<file path="src/rtl/mem_arbiter.sv">
// Two-requester arbiter (instruction fetch, data) in front of a single-port memory with a fixed LAT-cycle access.
// Data has priority, but fetch wins whenever the previous grant went to data. All outputs are registered except the stalls.
module mem_arbiter #(
  parameter int LAT = 4
) (
  input  logic        clk,
  input  logic        rst,
  input  logic        i_req,
  input  logic [15:0] i_addr,
  output logic [15:0] i_rdData,
  output logic        i_ready,
  input  logic        d_rd,
  input  logic        d_wr,
  input  logic [15:0] d_addr,
  input  logic [15:0] d_wrData,
  output logic [15:0] d_rdData,
  output logic        d_ready,
  output logic [15:0] m_addr,
  output logic        m_re,
  output logic        m_we,
  output logic [15:0] m_wrData,
  input  logic [15:0] m_rdData,
  output logic        i_stall,
  output logic        d_stall
);

  typedef enum logic [1:0] {IDLE, BUSY, RESP} state_t;

  localparam logic [3:0] CNT_INIT = 4'(LAT - 1);

  state_t     state;
  logic [3:0] cnt;
  logic       lastData;
  logic       winData;
  logic       isWrite;
  logic       dReq;
  logic       grantData;

  assign dReq      = d_rd | d_wr;
  assign grantData = dReq && !(lastData && i_req);

  assign i_stall = i_req & ~i_ready;
  assign d_stall = dReq & ~d_ready;

  always_ff @(posedge clk) begin
    if (rst) begin
      state    <= IDLE;
      cnt      <= 4'd0;
      lastData <= 1'b0;
      winData  <= 1'b0;
      isWrite  <= 1'b0;
      i_ready  <= 1'b0;
      d_ready  <= 1'b0;
      m_re     <= 1'b0;
      m_we     <= 1'b0;
      m_addr   <= 16'h0000;
      m_wrData <= 16'h0000;
      i_rdData <= 16'h0000;
      d_rdData <= 16'h0000;
    end else begin
      case (state)
        IDLE: begin
          i_ready <= 1'b0;
          d_ready <= 1'b0;
          if (dReq || i_req) begin
            // A simultaneous read+write is served as a write only.
            winData  <= grantData;
            lastData <= grantData;
            isWrite  <= grantData && d_wr;
            m_addr   <= grantData ? d_addr : i_addr;
            if (grantData)
              m_wrData <= d_wrData;
            m_re     <= !(grantData && d_wr);
            m_we     <= grantData && d_wr;
            cnt      <= CNT_INIT;
            state    <= BUSY;
          end
        end
        BUSY: begin
          if (cnt == 4'd0) begin
            m_re <= 1'b0;
            m_we <= 1'b0;
            if (winData) begin
              d_ready <= 1'b1;
              if (!isWrite)
                d_rdData <= m_rdData;
            end else begin
              i_ready  <= 1'b1;
              i_rdData <= m_rdData;
            end
            state <= RESP;
          end else begin
            cnt <= cnt - 4'd1;
          end
        end
        RESP: begin
          i_ready <= 1'b0;
          d_ready <= 1'b0;
          state   <= IDLE;
        end
        default: state <= IDLE;
      endcase
    end
  end

endmodule

</file>
<file path="config.mk">
export PLATFORM = ihp-sg13g2
export DESIGN_NAME = mem_arbiter
export DESIGN_NICKNAME = d
export VERILOG_FILES = /design/src/rtl/mem_arbiter.sv
export SDC_FILE = /design/constraint.sdc
export NUM_CORES = 1
export LEC_CHECK = 0
export BUFFER_PORTS_ARGS = -buffer_cell sg13g2_buf_2
export CAP_MARGIN = 10
export CORE_UTILIZATION = 45
export CTS_BUF_LIST = sg13g2_buf_8
export DETAILED_ROUTE_END_ITERATION = 6
export HOLD_SLACK_MARGIN = 0.06
export PLACE_DENSITY = 0.77
export SLEW_MARGIN = 20
export SYNTH_ARGS = -nofsm -noshare
export SYNTH_HDL_FRONTEND = slang
export SYNTH_SLANG_ARGS = --single-unit
</file>
<file path="constraint.sdc">
create_clock -name clk -period 2.95 [get_ports clk]
set_clock_uncertainty 0.15 [all_clocks]
set_input_delay 0.59 -clock clk [delete_from_list [all_inputs] [get_ports clk]]
set_output_delay 0.59 -clock clk [all_outputs]
set_load 0.05 [all_outputs]
</file>
Yosys cells after proc, flatten, opt, wreduce, memory -nomap -nowiden

Index checks and enable logic that the tools add are counted.

Flip-flop bits (word level): 76
Output and inout bits: 70

Add/subtract/negate cells: 1
Eq/ne operators: 7
Muxes and demuxes: 18
Bitwise logic cells: 7
Reductions and logical operators: 20

Operator list:

| operator            | number |
|---|---|
| $reduce_and 3->1    | 6 |
| $mux 16             | 1 |
| $ne 2x2->1 const B  | 5 |
| $mux 4              | 2 |
| $pmux 1 s2          | 4 |
| $pmux 4 s2          | 1 |
| $mux 1              | 7 |
| $logic_not 4->1     | 1 |
| $mux 2              | 2 |
| $not 1->1           | 4 |
| $pmux 2 s2          | 1 |
| $reduce_and 2->1    | 2 |
| $reduce_and 4->1    | 1 |
| $reduce_bool 2->1   | 2 |
| $sub 4x1->4 const B | 1 |
| $logic_and 1x1->1   | 3 |
| $and 1x1->1         | 2 |
| $eq 2x1->1 const B  | 1 |
| $eq 2x2->1 const B  | 1 |
| $logic_not 1->1     | 2 |
| $logic_not 2->1     | 1 |
| $reduce_or 2->1     | 1 |
| $logic_or 1x1->1    | 1 |
| $or 1x1->1          | 1 |

Longest topological paths before layout

Gate-level depths: netlist of the first run.

Word-level depth: 7
Gate-level depth with buffers: 7
Mapped depth without buffers: 4

Least setup slack after synthesis of the first run

OpenSTA, ideal clock, no wires.

Path kind: input-to-output
From: input d_rd
To: output d_stall
Path slack: 0.902 ns
Path buffers: 2
Stages: 4
Data arrival time: 1.308 ns
Cell sequence: or2_1 > buf_4 > buf_1 > nor2b_1

Cells in the longest elaborated chain, start to end: 2

RTL lines:

| element     | line | source |
|---|---|---|
| from (decl) | 12   | `input logic d_rd,` |
| $or 1x1->1  | 39   | `assign dReq = d_rd \| d_wr;` |
| $and 1x1->1 | 43   | `assign d_stall = dReq & ~d_ready;` |
| to (decl)   | 24   | `output logic d_stall` |

Every way passes these cells.

Final worst setup path of the first run

From: input d_wr
To: output d_stall

Cells in the longest elaborated chain, start to end: 2

RTL lines:

| element     | line | source |
|---|---|---|
| from (decl) | 13   | `input logic d_wr,` |
| $or 1x1->1  | 39   |  |
| $and 1x1->1 | 43   |  |

Every way passes these cells.

==> impl_metrics.env, run 1 <==
export IMPL_status="finished, violations left"
export IMPL_violations="fanout limit"
export IMPL_yosysWarnings=1
export IMPL_dp_hpwl_mm=11.7
export IMPL_ys_ff_latch=76
export IMPL_drt_wirelength_per_cell_um=23.2
export IMPL_synthCells=369
export IMPL_powerDensity_nw_per_um2=313
export IMPL_cts_max_path_buffers=2
export IMPL_grt_pass1_vias=3371
export IMPL_dp_slack_ns=1.09
export IMPL_synth_distinct_cells=30
export IMPL_detail_route_vias_per_cell=5.19
export IMPL_tightest_slew_ns=0.295
export IMPL_ys_top_cells_by_count="92 x nand2_1, 76 x dfrbpq_1, 61 x a21oi_1, 21 x inv_1, 20 x nand3_1"
export IMPL_wl_mm=14.2
export IMPL_critical_path_required_ns=2.21
export IMPL_start_util=0.464
export IMPL_drtAntennaViolNets=0
export IMPL_num_vias=3166
export IMPL_slew_violations=0
export IMPL_yosysMostFrequentCell="nand2_1"
export IMPL_path_clk_slew_ns=0.03
export IMPL_rsz0062_at_grt="false"
export IMPL_hold_violations=0
export IMPL_htree_levels=4
export IMPL_worst_setup_path_end_kind="output port"
export IMPL_die_y_um=155
export IMPL_synth_avg_cell_area_um2=17.6
export IMPL_netlist_top_cells_area="dfrbpq_1 57%, nand2_1 10%, a21oi_1 8.5%"
export IMPL_grt_max_degree=17
export IMPL_cts_root_buf="buf_8"
export IMPL_drv_fanout=1
export IMPL_antenna_found_initial=0
export IMPL_syn_to_final_growth_pct=31.7
export IMPL_fin_cells=610
export IMPL_die_area_um2=24100
export IMPL_grt_pass1_wl_mm=22.1
export IMPL_core_um2=14000
export IMPL_finalWorstSetupSlack_ns=1.11
export IMPL_synthesis_area_um2=6500
export IMPL_total_leakage_power_uw=0.382
export IMPL_cts_tree="done"
export IMPL_cts_setup_buffers=0
export IMPL_synth_yosys_seq_area_share=0.573
export IMPL_dieWidth_um=155
export IMPL_yosys_area_top_type="dfrbpq_1"
export IMPL_postCtsResizedCells=0
export IMPL_timing_slew_headroom=0.882
export IMPL_drt_initial_drc_count=143
export IMPL_ys_flop_type="dfrbpq_1"
export IMPL_synth_top_area_frac=0.573
export IMPL_overflow=0
export IMPL_path_max_fanout=7
export IMPL_drc_errors=0
export IMPL_nets=677
export IMPL_finalSetupViolCount=0
export IMPL_io_buffers=138
export IMPL_num_rows=31
export IMPL_cts_hold_buf=0
export IMPL_hp_class="register to register"
export IMPL_fillers=770
export IMPL_critPathLaunchType="input pin"
export IMPL_gp_congestion=0.512
export IMPL_n_antenna_cell=0
export IMPL_place_inst=589
export IMPL_ir_worst_vdd_uv=6790
export IMPL_tns_ns=0
export IMPL_gr_usage_all_layers=0.0810
export IMPL_crit_type="input pin to output port"
export IMPL_drive_gt1_frac=0.293
export IMPL_insertion_delay_ns=0.23
export IMPL_max_freq_mhz=544
export IMPL_maxCapViolCount=0
export IMPL_ios=139
export IMPL_period_needed_ns=1.84
export IMPL_clock_sinks=76
export IMPL_tap_cells=0
export IMPL_cts_inserted_buffers=17
export IMPL_fin_crit_sh=0.623
export IMPL_drtPass1Iterations=4
export IMPL_crit_arrival_ns=1.10
==> per-layer routing <==
metal / up-vias / global-route usage / wire, um
Metal1: 1703 / - / -
Metal2: 1409 / 0.209 / 7860
Metal3: 54 / 0.124 / 6080
Metal4: 0 / 0.000759 / 233
Metal5: - / 0 / 0
==> worst paths after layout <==
check	startpoint	end	slack, ns	cells past startpoint
worst max register to register	cnt[0]$_SDFFE_PP0P_	d_rdData[1]$_SDFFE_PP0P_	1.39	6
worst max-delay path	d_wr	d_stall	1.11	4
worst min-delay path	i_rdData[6]$_SDFFE_PP0P_	i_rdData[6]$_SDFFE_PP0P_	0.15	2
worst min register to register	i_rdData[6]$_SDFFE_PP0P_	i_rdData[6]$_SDFFE_PP0P_	0.15	2
==> flip-flops by register name, summed over array words and instances, names as in the netlist <==
name / flops
i_ready: 1
m_wrData: 16
d_ready: 1
m_addr: 16
cnt: 4
m_re: 1
i_rdData: 16
isWrite: 1
d_rdData: 16
m_we: 1
state: 2
winData: 1
==> cells by family (layout without fill, tap and decap cells) <==
group	Yosys count	in the layout	share of synthesized area
flops	76	76	0.573
compound gates	93	93	0.154
other cells	1	76	0.00112
buf+inv	51	217	0.0838
simple gates	148	148	0.188
==> per-stage QoR <==
step	cell area (um^2)	total power [uW]	util	hold slack, ns
floorplan	7040	1870	-	0.128
global placement	8130	1980	0.581	0.135
detailed placement	8130	2000	0.581	0.142
CTS	8560	2700	0.611	0.150
global route	8560	2780	0.611	0.166
finish	8560	2680	0.611	0.147
==> critical path, stage by stage <==
cell	delay (ns)
buf_2	0.06
or2_1	0.15
nor2b_1	0.13
buf_2	0.16
==> placed cells by master, fill, tap and decap left out, types with 2 or more instances in the layout <==
cell / count
a221oi_1: 17
buf_1: 37
a22oi_1: 2
nand4_1: 2
nor2_1: 6
a21oi_2: 10
inv_1: 25
and3_1: 2
and4_1: 2
buf_2: 138
a21oi_1: 61
tiehi: 76
a21o_1: 2
nor2b_1: 4
buf_8: 17
dfrbpq_1: 76
nor2_2: 2
nand2_2: 11
nand2_1: 92
nand3_1: 20
==> power breakdown <==
group	internal [uW]	switching (uW)	total (uW)
registers	1510	31.5	1540
clock network	423	274	697
logic	134	303	438
total	2070	609	2680
==> cell type report <==
cell class / instances / area, um^2 / area share
sequential: 76 / 3720 / 0.435
multi-input combinational: 241 / 2220 / 0.260
timing repair buffer: 175 / 1520 / 0.178
tie: 76 / 552 / 0.0645
clock buffer: 17 / 401 / 0.0469
inverter: 21 / 114 / 0.0134
clock inverter: 4 / 21.8 / 0.00254
Note: power is estimated with default switching activity, not from simulation.
==> inputs of run 2 (changes only) <==
- ABC_AREA: not set -> 1
- PLACE_DENSITY: 0.77 -> 0.76
- clock period: 2.95 -> 1.8 ns (I/O delays scaled with it)
==> run 2 against run 1 <==
Against the previous run:
- sequential share of layout area fell by 1.5 points
- via count increased by 10%
- die area rose by 4.4%
- worst setup slack lost 0.74 ns
- synthesized cell count up 15%
- clock-buffer cell count unchanged
- the flow still finishes with violations (fanout limit)
- sequential power is 71% higher
- wire length increased by 2.6%
==> impl_metrics.env, run 2 <==
export IMPL_dp_hpwl_mm=12.0
export IMPL_ios=139
export IMPL_gp_congestion=0.606
export IMPL_yosysWarnings=1
export IMPL_start_util=0.462
export IMPL_io_buffers=138
export IMPL_min_from="cnt[3]$_SDFFE_PP0P_"
export IMPL_overflow=0
export IMPL_fin_crit_sh=0.795
export IMPL_p_clk_frac=0.237
export IMPL_htree_levels=4
export IMPL_crit_chain="nor2_2 -> nand3_1 -> nor2b_2 -> buf_1 -> buf_1 -> nand3_1 -> nand2_1 -> nor2_1"
export IMPL_cts_root_buf="buf_8"
export IMPL_synth_distinct_cells=20
export IMPL_max_stage_delay_ns=0.21
export IMPL_tap_cells=0
export IMPL_path_delay_family="simple AND/OR/NAND/NOR gates"
export IMPL_fillers=824
export IMPL_drive_gt1_frac=0.246
export IMPL_drv_fanout=1
export IMPL_drc_errors=0
export IMPL_timing_slew_headroom=0.899
export IMPL_rsz0062_at_grt="false"
export IMPL_drt_wirelength_per_cell_um=21.5
export IMPL_cts_inserted_buffers=17
export IMPL_hold_violations=0
export IMPL_cp_slowest_cell="dfrbpq_1"
export IMPL_die_area_um2=25100
export IMPL_internal_power_uw=3540
export IMPL_grt_pass1_wl_mm=22.9
export IMPL_cts_max_path_buffers=2
export IMPL_yosysMostFrequentCell="a21oi_1"
export IMPL_die_y_um=159
export IMPL_path_clk_slew_ns=0.03
export IMPL_hp_class="register to register"
export IMPL_cts_setup_buffers=0
export IMPL_dieWidth_um=159
export IMPL_path_buf_inv=2
export IMPL_ys_flop_type="dfrbpq_1"
export IMPL_core_um2=14900
export IMPL_drtPass1Iterations=4
export IMPL_powerDensity_nw_per_um2=536
export IMPL_postCtsResizedCells=0
export IMPL_combPwrFrac=0.208
export IMPL_critPathLaunchType="register"
export IMPL_synthCells=426
export IMPL_tightest_slew_ns=0.252
export IMPL_detail_route_vias_per_cell=5.16
export IMPL_grt_max_degree=17
export IMPL_violations="fanout limit"
export IMPL_status="finished, violations left"
export IMPL_drtAntennaViolNets=0
export IMPL_power_switching_uw=1210
export IMPL_grt_pass1_vias=3694
export IMPL_netlist_top_cells_area="dfrbpq_1 54%, a21oi_1 12%, nand2_1 6.6%"
export IMPL_total_leakage_power_uw=0.419
export IMPL_wl_mm=14.5
export IMPL_synth_yosys_seq_area_share=0.542
export IMPL_reg2reg_depth=8
export IMPL_p_seq_frac=0.555
export IMPL_worst_setup_path_end_kind="register"
export IMPL_cts_hold_buf=0
export IMPL_syn_to_final_growth_pct=29.1
export IMPL_place_inst=655
export IMPL_synthesis_area_um2=6870
export IMPL_cts_tree="done"
export IMPL_slew_violations=0
export IMPL_gr_usage_all_layers=0.0790
export IMPL_synth_top_area_frac=0.542
export IMPL_reg2reg_slack_ns=0.37
export IMPL_max_freq_mhz=699
export IMPL_finalSetupViolCount=0
export IMPL_num_vias=3489
export IMPL_maxCapViolCount=0
export IMPL_path_max_fanout=8
export IMPL_nets=743
export IMPL_insertion_delay_ns=0.22
export IMPL_final_cell_mix="142 x buf_2, 89 x a21oi_1, 76 x dfrbpq_1, 76 x tiehi, 62 x nand2_1"
export IMPL_drt_initial_drc_count=174
export IMPL_final_common_cell="buf_2"
export IMPL_fin_cells=676
export IMPL_critical_path_required_ns=1.76
export IMPL_n_antenna_cell=0
export IMPL_ir_worst_vdd_uv=5450
export IMPL_ys_top_cells_by_count="89 x a21oi_1, 76 x dfrbpq_1, 62 x nand2_1, 42 x inv_1, 39 x nand3_1"
export IMPL_num_rows=32
export IMPL_synth_avg_cell_area_um2=16.1
export IMPL_min_to="cnt[3]$_SDFFE_PP0P_"
export IMPL_tns_ns=0
export IMPL_yosys_area_top_type="dfrbpq_1"
export IMPL_fin_hold_ws_ns=0.127
export IMPL_switching_share=0.255
export IMPL_crit_type="register to register"
export IMPL_clock_sinks=76
export IMPL_r2r_start="cnt[0]$_SDFFE_PP0P_"
export IMPL_ys_ff_latch=76
export IMPL_antenna_found_initial=0
export IMPL_r2r_end="i_rdData[1]$_SDFFE_PP0P_"
export IMPL_period_needed_ns=1.43
export IMPL_crit_arrival_ns=1.39
export IMPL_holdPathStages=2
[run 2: cell types whose count changed in the layout (fill, tap and decap cells not counted), moves of 17 or more]
cell | before | now
a221oi_1 | 17 | 0
inv_1 | 25 | 46
nand3_1 | 20 | 39
o21ai_1 | 1 | 36
a21oi_1 | 61 | 89
nand2_1 | 92 | 62
nor2_1 | 6 | 37
[run 2: tightest hold or removal path, stage by stage, from the launching register on]
cell and delay, ns:
dfrbpq_1 0.17, nand2_1 0.04, a21oi_1 0.03
[run 2: cell families (layout without fill, tap and decap cells)]
kind of cell    Yosys count  after routing  share of synthesized area
flops                    76             76                      0.542
simple gates            148            148                      0.171
xor+xnor                  1              1                    0.00211
other cells               1             76                    0.00106
compound gates          125            125                      0.165
buf+inv                  75            250                      0.118
[run 2: worst max path at each step]
stage | from | cells past startpoint | to
3_3_place_gp | d_rd | 8 | cnt[0]$_SDFFE_PP0P_
5_1_grt | cnt[0]$_SDFFE_PP0P_ | 8 | i_rdData[12]$_SDFFE_PP0P_
2_1_floorplan | d_rd | 2 | d_stall
3_5_place_dp | d_wr | 8 | cnt[0]$_SDFFE_PP0P_
4_1_cts | cnt[0]$_SDFFE_PP0P_ | 8 | i_rdData[1]$_SDFFE_PP0P_
6_report | cnt[0]$_SDFFE_PP0P_ | 8 | i_rdData[1]$_SDFFE_PP0P_
[run 2: power groups by stage]
stage | Clock (uW) | Sequential (uW) | Combinational, uW
floorplan | 0 | 2940 | 489
global placement | 0 | 2660 | 965
detailed placement | 0 | 2660 | 983
CTS | 1160 | 2640 | 986
global route | 1220 | 2660 | 1080
finish | 1130 | 2640 | 988
[run 2: final cells by class]
| type | count | area (um^2) | area share |
|---|---|---|---|
| multi-input cells | 274 | 2320 | 0.262 |
| inverters | 44 | 247 | 0.0278 |
| repair buffers | 185 | 1600 | 0.180 |
| tie cells | 76 | 552 | 0.0622 |
| clock inverters | 4 | 21.8 | 0.00246 |
| clock buffers | 17 | 401 | 0.0452 |
| flip-flops and latches | 76 | 3720 | 0.420 |
[run 2: through the flow]
stage / area (um^2) / setup slack (ns) / total power [uW] / util
6_report: 8870 / 0.369 / 4760 / 0.597
5_1_grt: 8870 / 0.224 / 4950 / 0.597
4_1_cts: 8870 / 0.373 / 4780 / 0.597
3_5_place_dp: 8440 / 0.329 / 3640 / 0.568
3_3_place_gp: 8440 / 0.410 / 3620 / 0.568
2_1_floorplan: 7410 / 0.577 / 3430 / -
[run 2: layer usage]
metal | track usage | part of all wire | up-vias | wire length, um
Metal4 | 0 | 0.020 | 0 | 290
Metal2 | 0.190 | 0.50 | 1543 | 7290
Metal5 | 0 | 0 | - | 0
Metal1 | - | - | 1875 | -
Metal3 | 0.133 | 0.48 | 71 | 6960
==> inputs of run 3 (changes only) <==
- PLACE_DENSITY: 0.76 -> 0.79
- clock period: 1.8 -> 1.2 ns (I/O delays scaled with it)
==> run 3 against run 2 <==
Against the previous run:
- the flow still finishes with violations (fanout limit)
- clock-buffer cell count is the same
- core utilization grew 6.9 points
- sequential power increased by 50%
- cell count grew 6.8%
- fmax up 23%
- sequential cell count unchanged
- clock power is 53% higher
- largest power group unchanged
==> impl_metrics.env, run 3 (synthesis gave the netlist of run 2 again) <==
export IMPL_status="finished, violations left"
export IMPL_violations="fanout limit"
export IMPL_antenna_found_initial=0
export IMPL_critPathLaunch="cnt[2]$_SDFFE_PP0P_"
export IMPL_core_um2=14900
export IMPL_slew_violations=0
export IMPL_drt_wirelength_per_cell_um=23.6
export IMPL_gr_usage_all_layers=0.0906
export IMPL_crit_arrival_ns=1.12
export IMPL_start_util=0.462
export IMPL_crit_chain="inv_1 -> nand3_1 -> nor2b_2 -> buf_2 -> buf_2 -> nand3_1 -> nand2_1 -> nor2_1"
export IMPL_drv_fanout=1
export IMPL_finalSetupViolCount=0
export IMPL_syn_to_final_growth_pct=44.0
export IMPL_tap_cells=0
export IMPL_cp_slowest_cell="dfrbpq_2"
export IMPL_num_vias=3780
export IMPL_max_stage_delay_ns=0.19
export IMPL_wl_mm=17.0
export IMPL_fin_crit_sh=0.967
export IMPL_r2r_start="cnt[2]$_SDFFE_PP0P_"
export IMPL_grt_max_degree=17
export IMPL_maxCapViolCount=0
export IMPL_cts_max_path_buffers=2
export IMPL_tightest_slew_ns=0.172
export IMPL_max_freq_mhz=862
export IMPL_gp_congestion=0.579
export IMPL_drtAntennaViolNets=0
export IMPL_num_rows=32
export IMPL_total_leakage_power_uw=0.390
export IMPL_tns_ns=0
export IMPL_htree_levels=4
export IMPL_drc_errors=0
export IMPL_min_from="i_addr[6]"
export IMPL_timing_slew_headroom=0.932
export IMPL_period_needed_ns=1.16
export IMPL_path_max_fanout=7
export IMPL_ios=139
export IMPL_grt_pass1_vias=3843
export IMPL_drtPass1Iterations=4
export IMPL_die_area_um2=25100
export IMPL_cts_tree="done"
export IMPL_clock_sinks=76
export IMPL_ir_worst_vdd_uv=11700
export IMPL_critPathLaunchType="register"
export IMPL_totalPowerFinal_uw=7480
export IMPL_dp_hpwl_mm=12.5
export IMPL_dieWidth_um=159
export IMPL_nets=789
export IMPL_cts_inserted_buffers=17
export IMPL_path_clk_slew_ns=0.03
export IMPL_drive_gt1_frac=0.283
export IMPL_io_buffers=138
export IMPL_fillers=726
export IMPL_drt_initial_drc_count=181
export IMPL_overflow=0
export IMPL_rsz0062_at_grt="true"
export IMPL_powerDensity_nw_per_um2=756
export IMPL_crit_type="register to register"
export IMPL_detail_route_vias_per_cell=5.24
export IMPL_worst_setup_path_end_kind="register"
export IMPL_n_antenna_cell=0
export IMPL_hp_class="input pin to register"
export IMPL_final_common_cell="buf_2"
export IMPL_insertion_delay_ns=0.22
export IMPL_hold_violations=0
export IMPL_grt_pass1_wl_mm=26.2
export IMPL_final_cell_mix="151 x buf_2, 89 x a21oi_1, 76 x tiehi"
export IMPL_utilization=0.665
export IMPL_cts_root_buf="buf_8"
export IMPL_critical_path_required_ns=1.16
export IMPL_die_y_um=159
## run 3: changes by cell type in the layout (fill, tap and decap cells not counted)
cell | previous run | this run
dlygate4sd3_1 | 0 | 32
buf_8 | 17 | 38
buf_1 | 43 | 25
buf_2 | 142 | 151
buf_4 | 0 | 2
dfrbpq_1 | 76 | 74
dfrbpq_2 | 0 | 2
nand2_1 | 62 | 60
nand2_2 | 0 | 2
nand2b_1 | 4 | 3
nand2b_2 | 0 | 1
nor3_1 | 1 | 0
nor3_2 | 0 | 1
## run 3: worst paths after layout
path | to | slack [ns] | cells after the start
max reg2reg | i_rdData[5]$_SDFFE_PP0P_ | 0.04 | 8
min reg2reg | cnt[3]$_SDFFE_PP0P_ | 0.13 | 2
min | m_addr[6]$_SDFFE_PP0P_ | 0.08 | 3
max | i_rdData[5]$_SDFFE_PP0P_ | 0.04 | 8
## run 3: layout make-up
cell class / count / area (um^2) / area share
timing repair buffer: 231 / 2600 / 0.263
clock inverter: 4 / 21.8 / 0.00220
inverter: 44 / 247 / 0.0250
sequential: 76 / 3730 / 0.377
multi-input combinational: 274 / 2340 / 0.237
clock buffer: 17 / 401 / 0.0406
tie: 76 / 552 / 0.0558
## run 3: per-layer routing
metal	up-vias	wire, um	track usage
Metal1	1975	-	-
Metal2	1652	9160	0.238
Metal3	153	7040	0.132
Metal4	0	814	0.00606
Metal5	-	0	0
## run 3: metrics by stage
step | cells | hold WS, ns | instance area (um^2) | worst slack [ns]
global route | 722 | 0.0710 | 9890 | -0.0480
floorplan | 501 | 0.104 | 7410 | 0.134
detailed placement | 664 | 0.123 | 8780 | -0.0760
CTS | 719 | 0.0736 | 9740 | -0.00366
global placement | 664 | 0.119 | 8780 | -0.0273
finish | 722 | 0.0848 | 9890 | 0.0400
## run 3: worst max-delay path, delay by kind of cell, from the launching register on
kind	cells	cell delay [ns]
and+or+nand+nor	5	0.42
buffers and inverters	3	0.28
DFF	1	0.19
## run 3: power breakdown
group / switching, uW / internal [uW]
combinational: 1130 / 661
clock: 691 / 1040
sequential: 117 / 3840
total: 1940 / 5540
## run 3: repair_timing
item | CTS | global route
hold buffers | 32 | 0
endpoints found under the hold margin | 32 | 0
setup buffers | 2 | 3
pin swaps | 0 | 4
endpoints found under the setup margin | 4 | 47
gates resized for setup | 1 | 24
gates cloned | 0 | 0
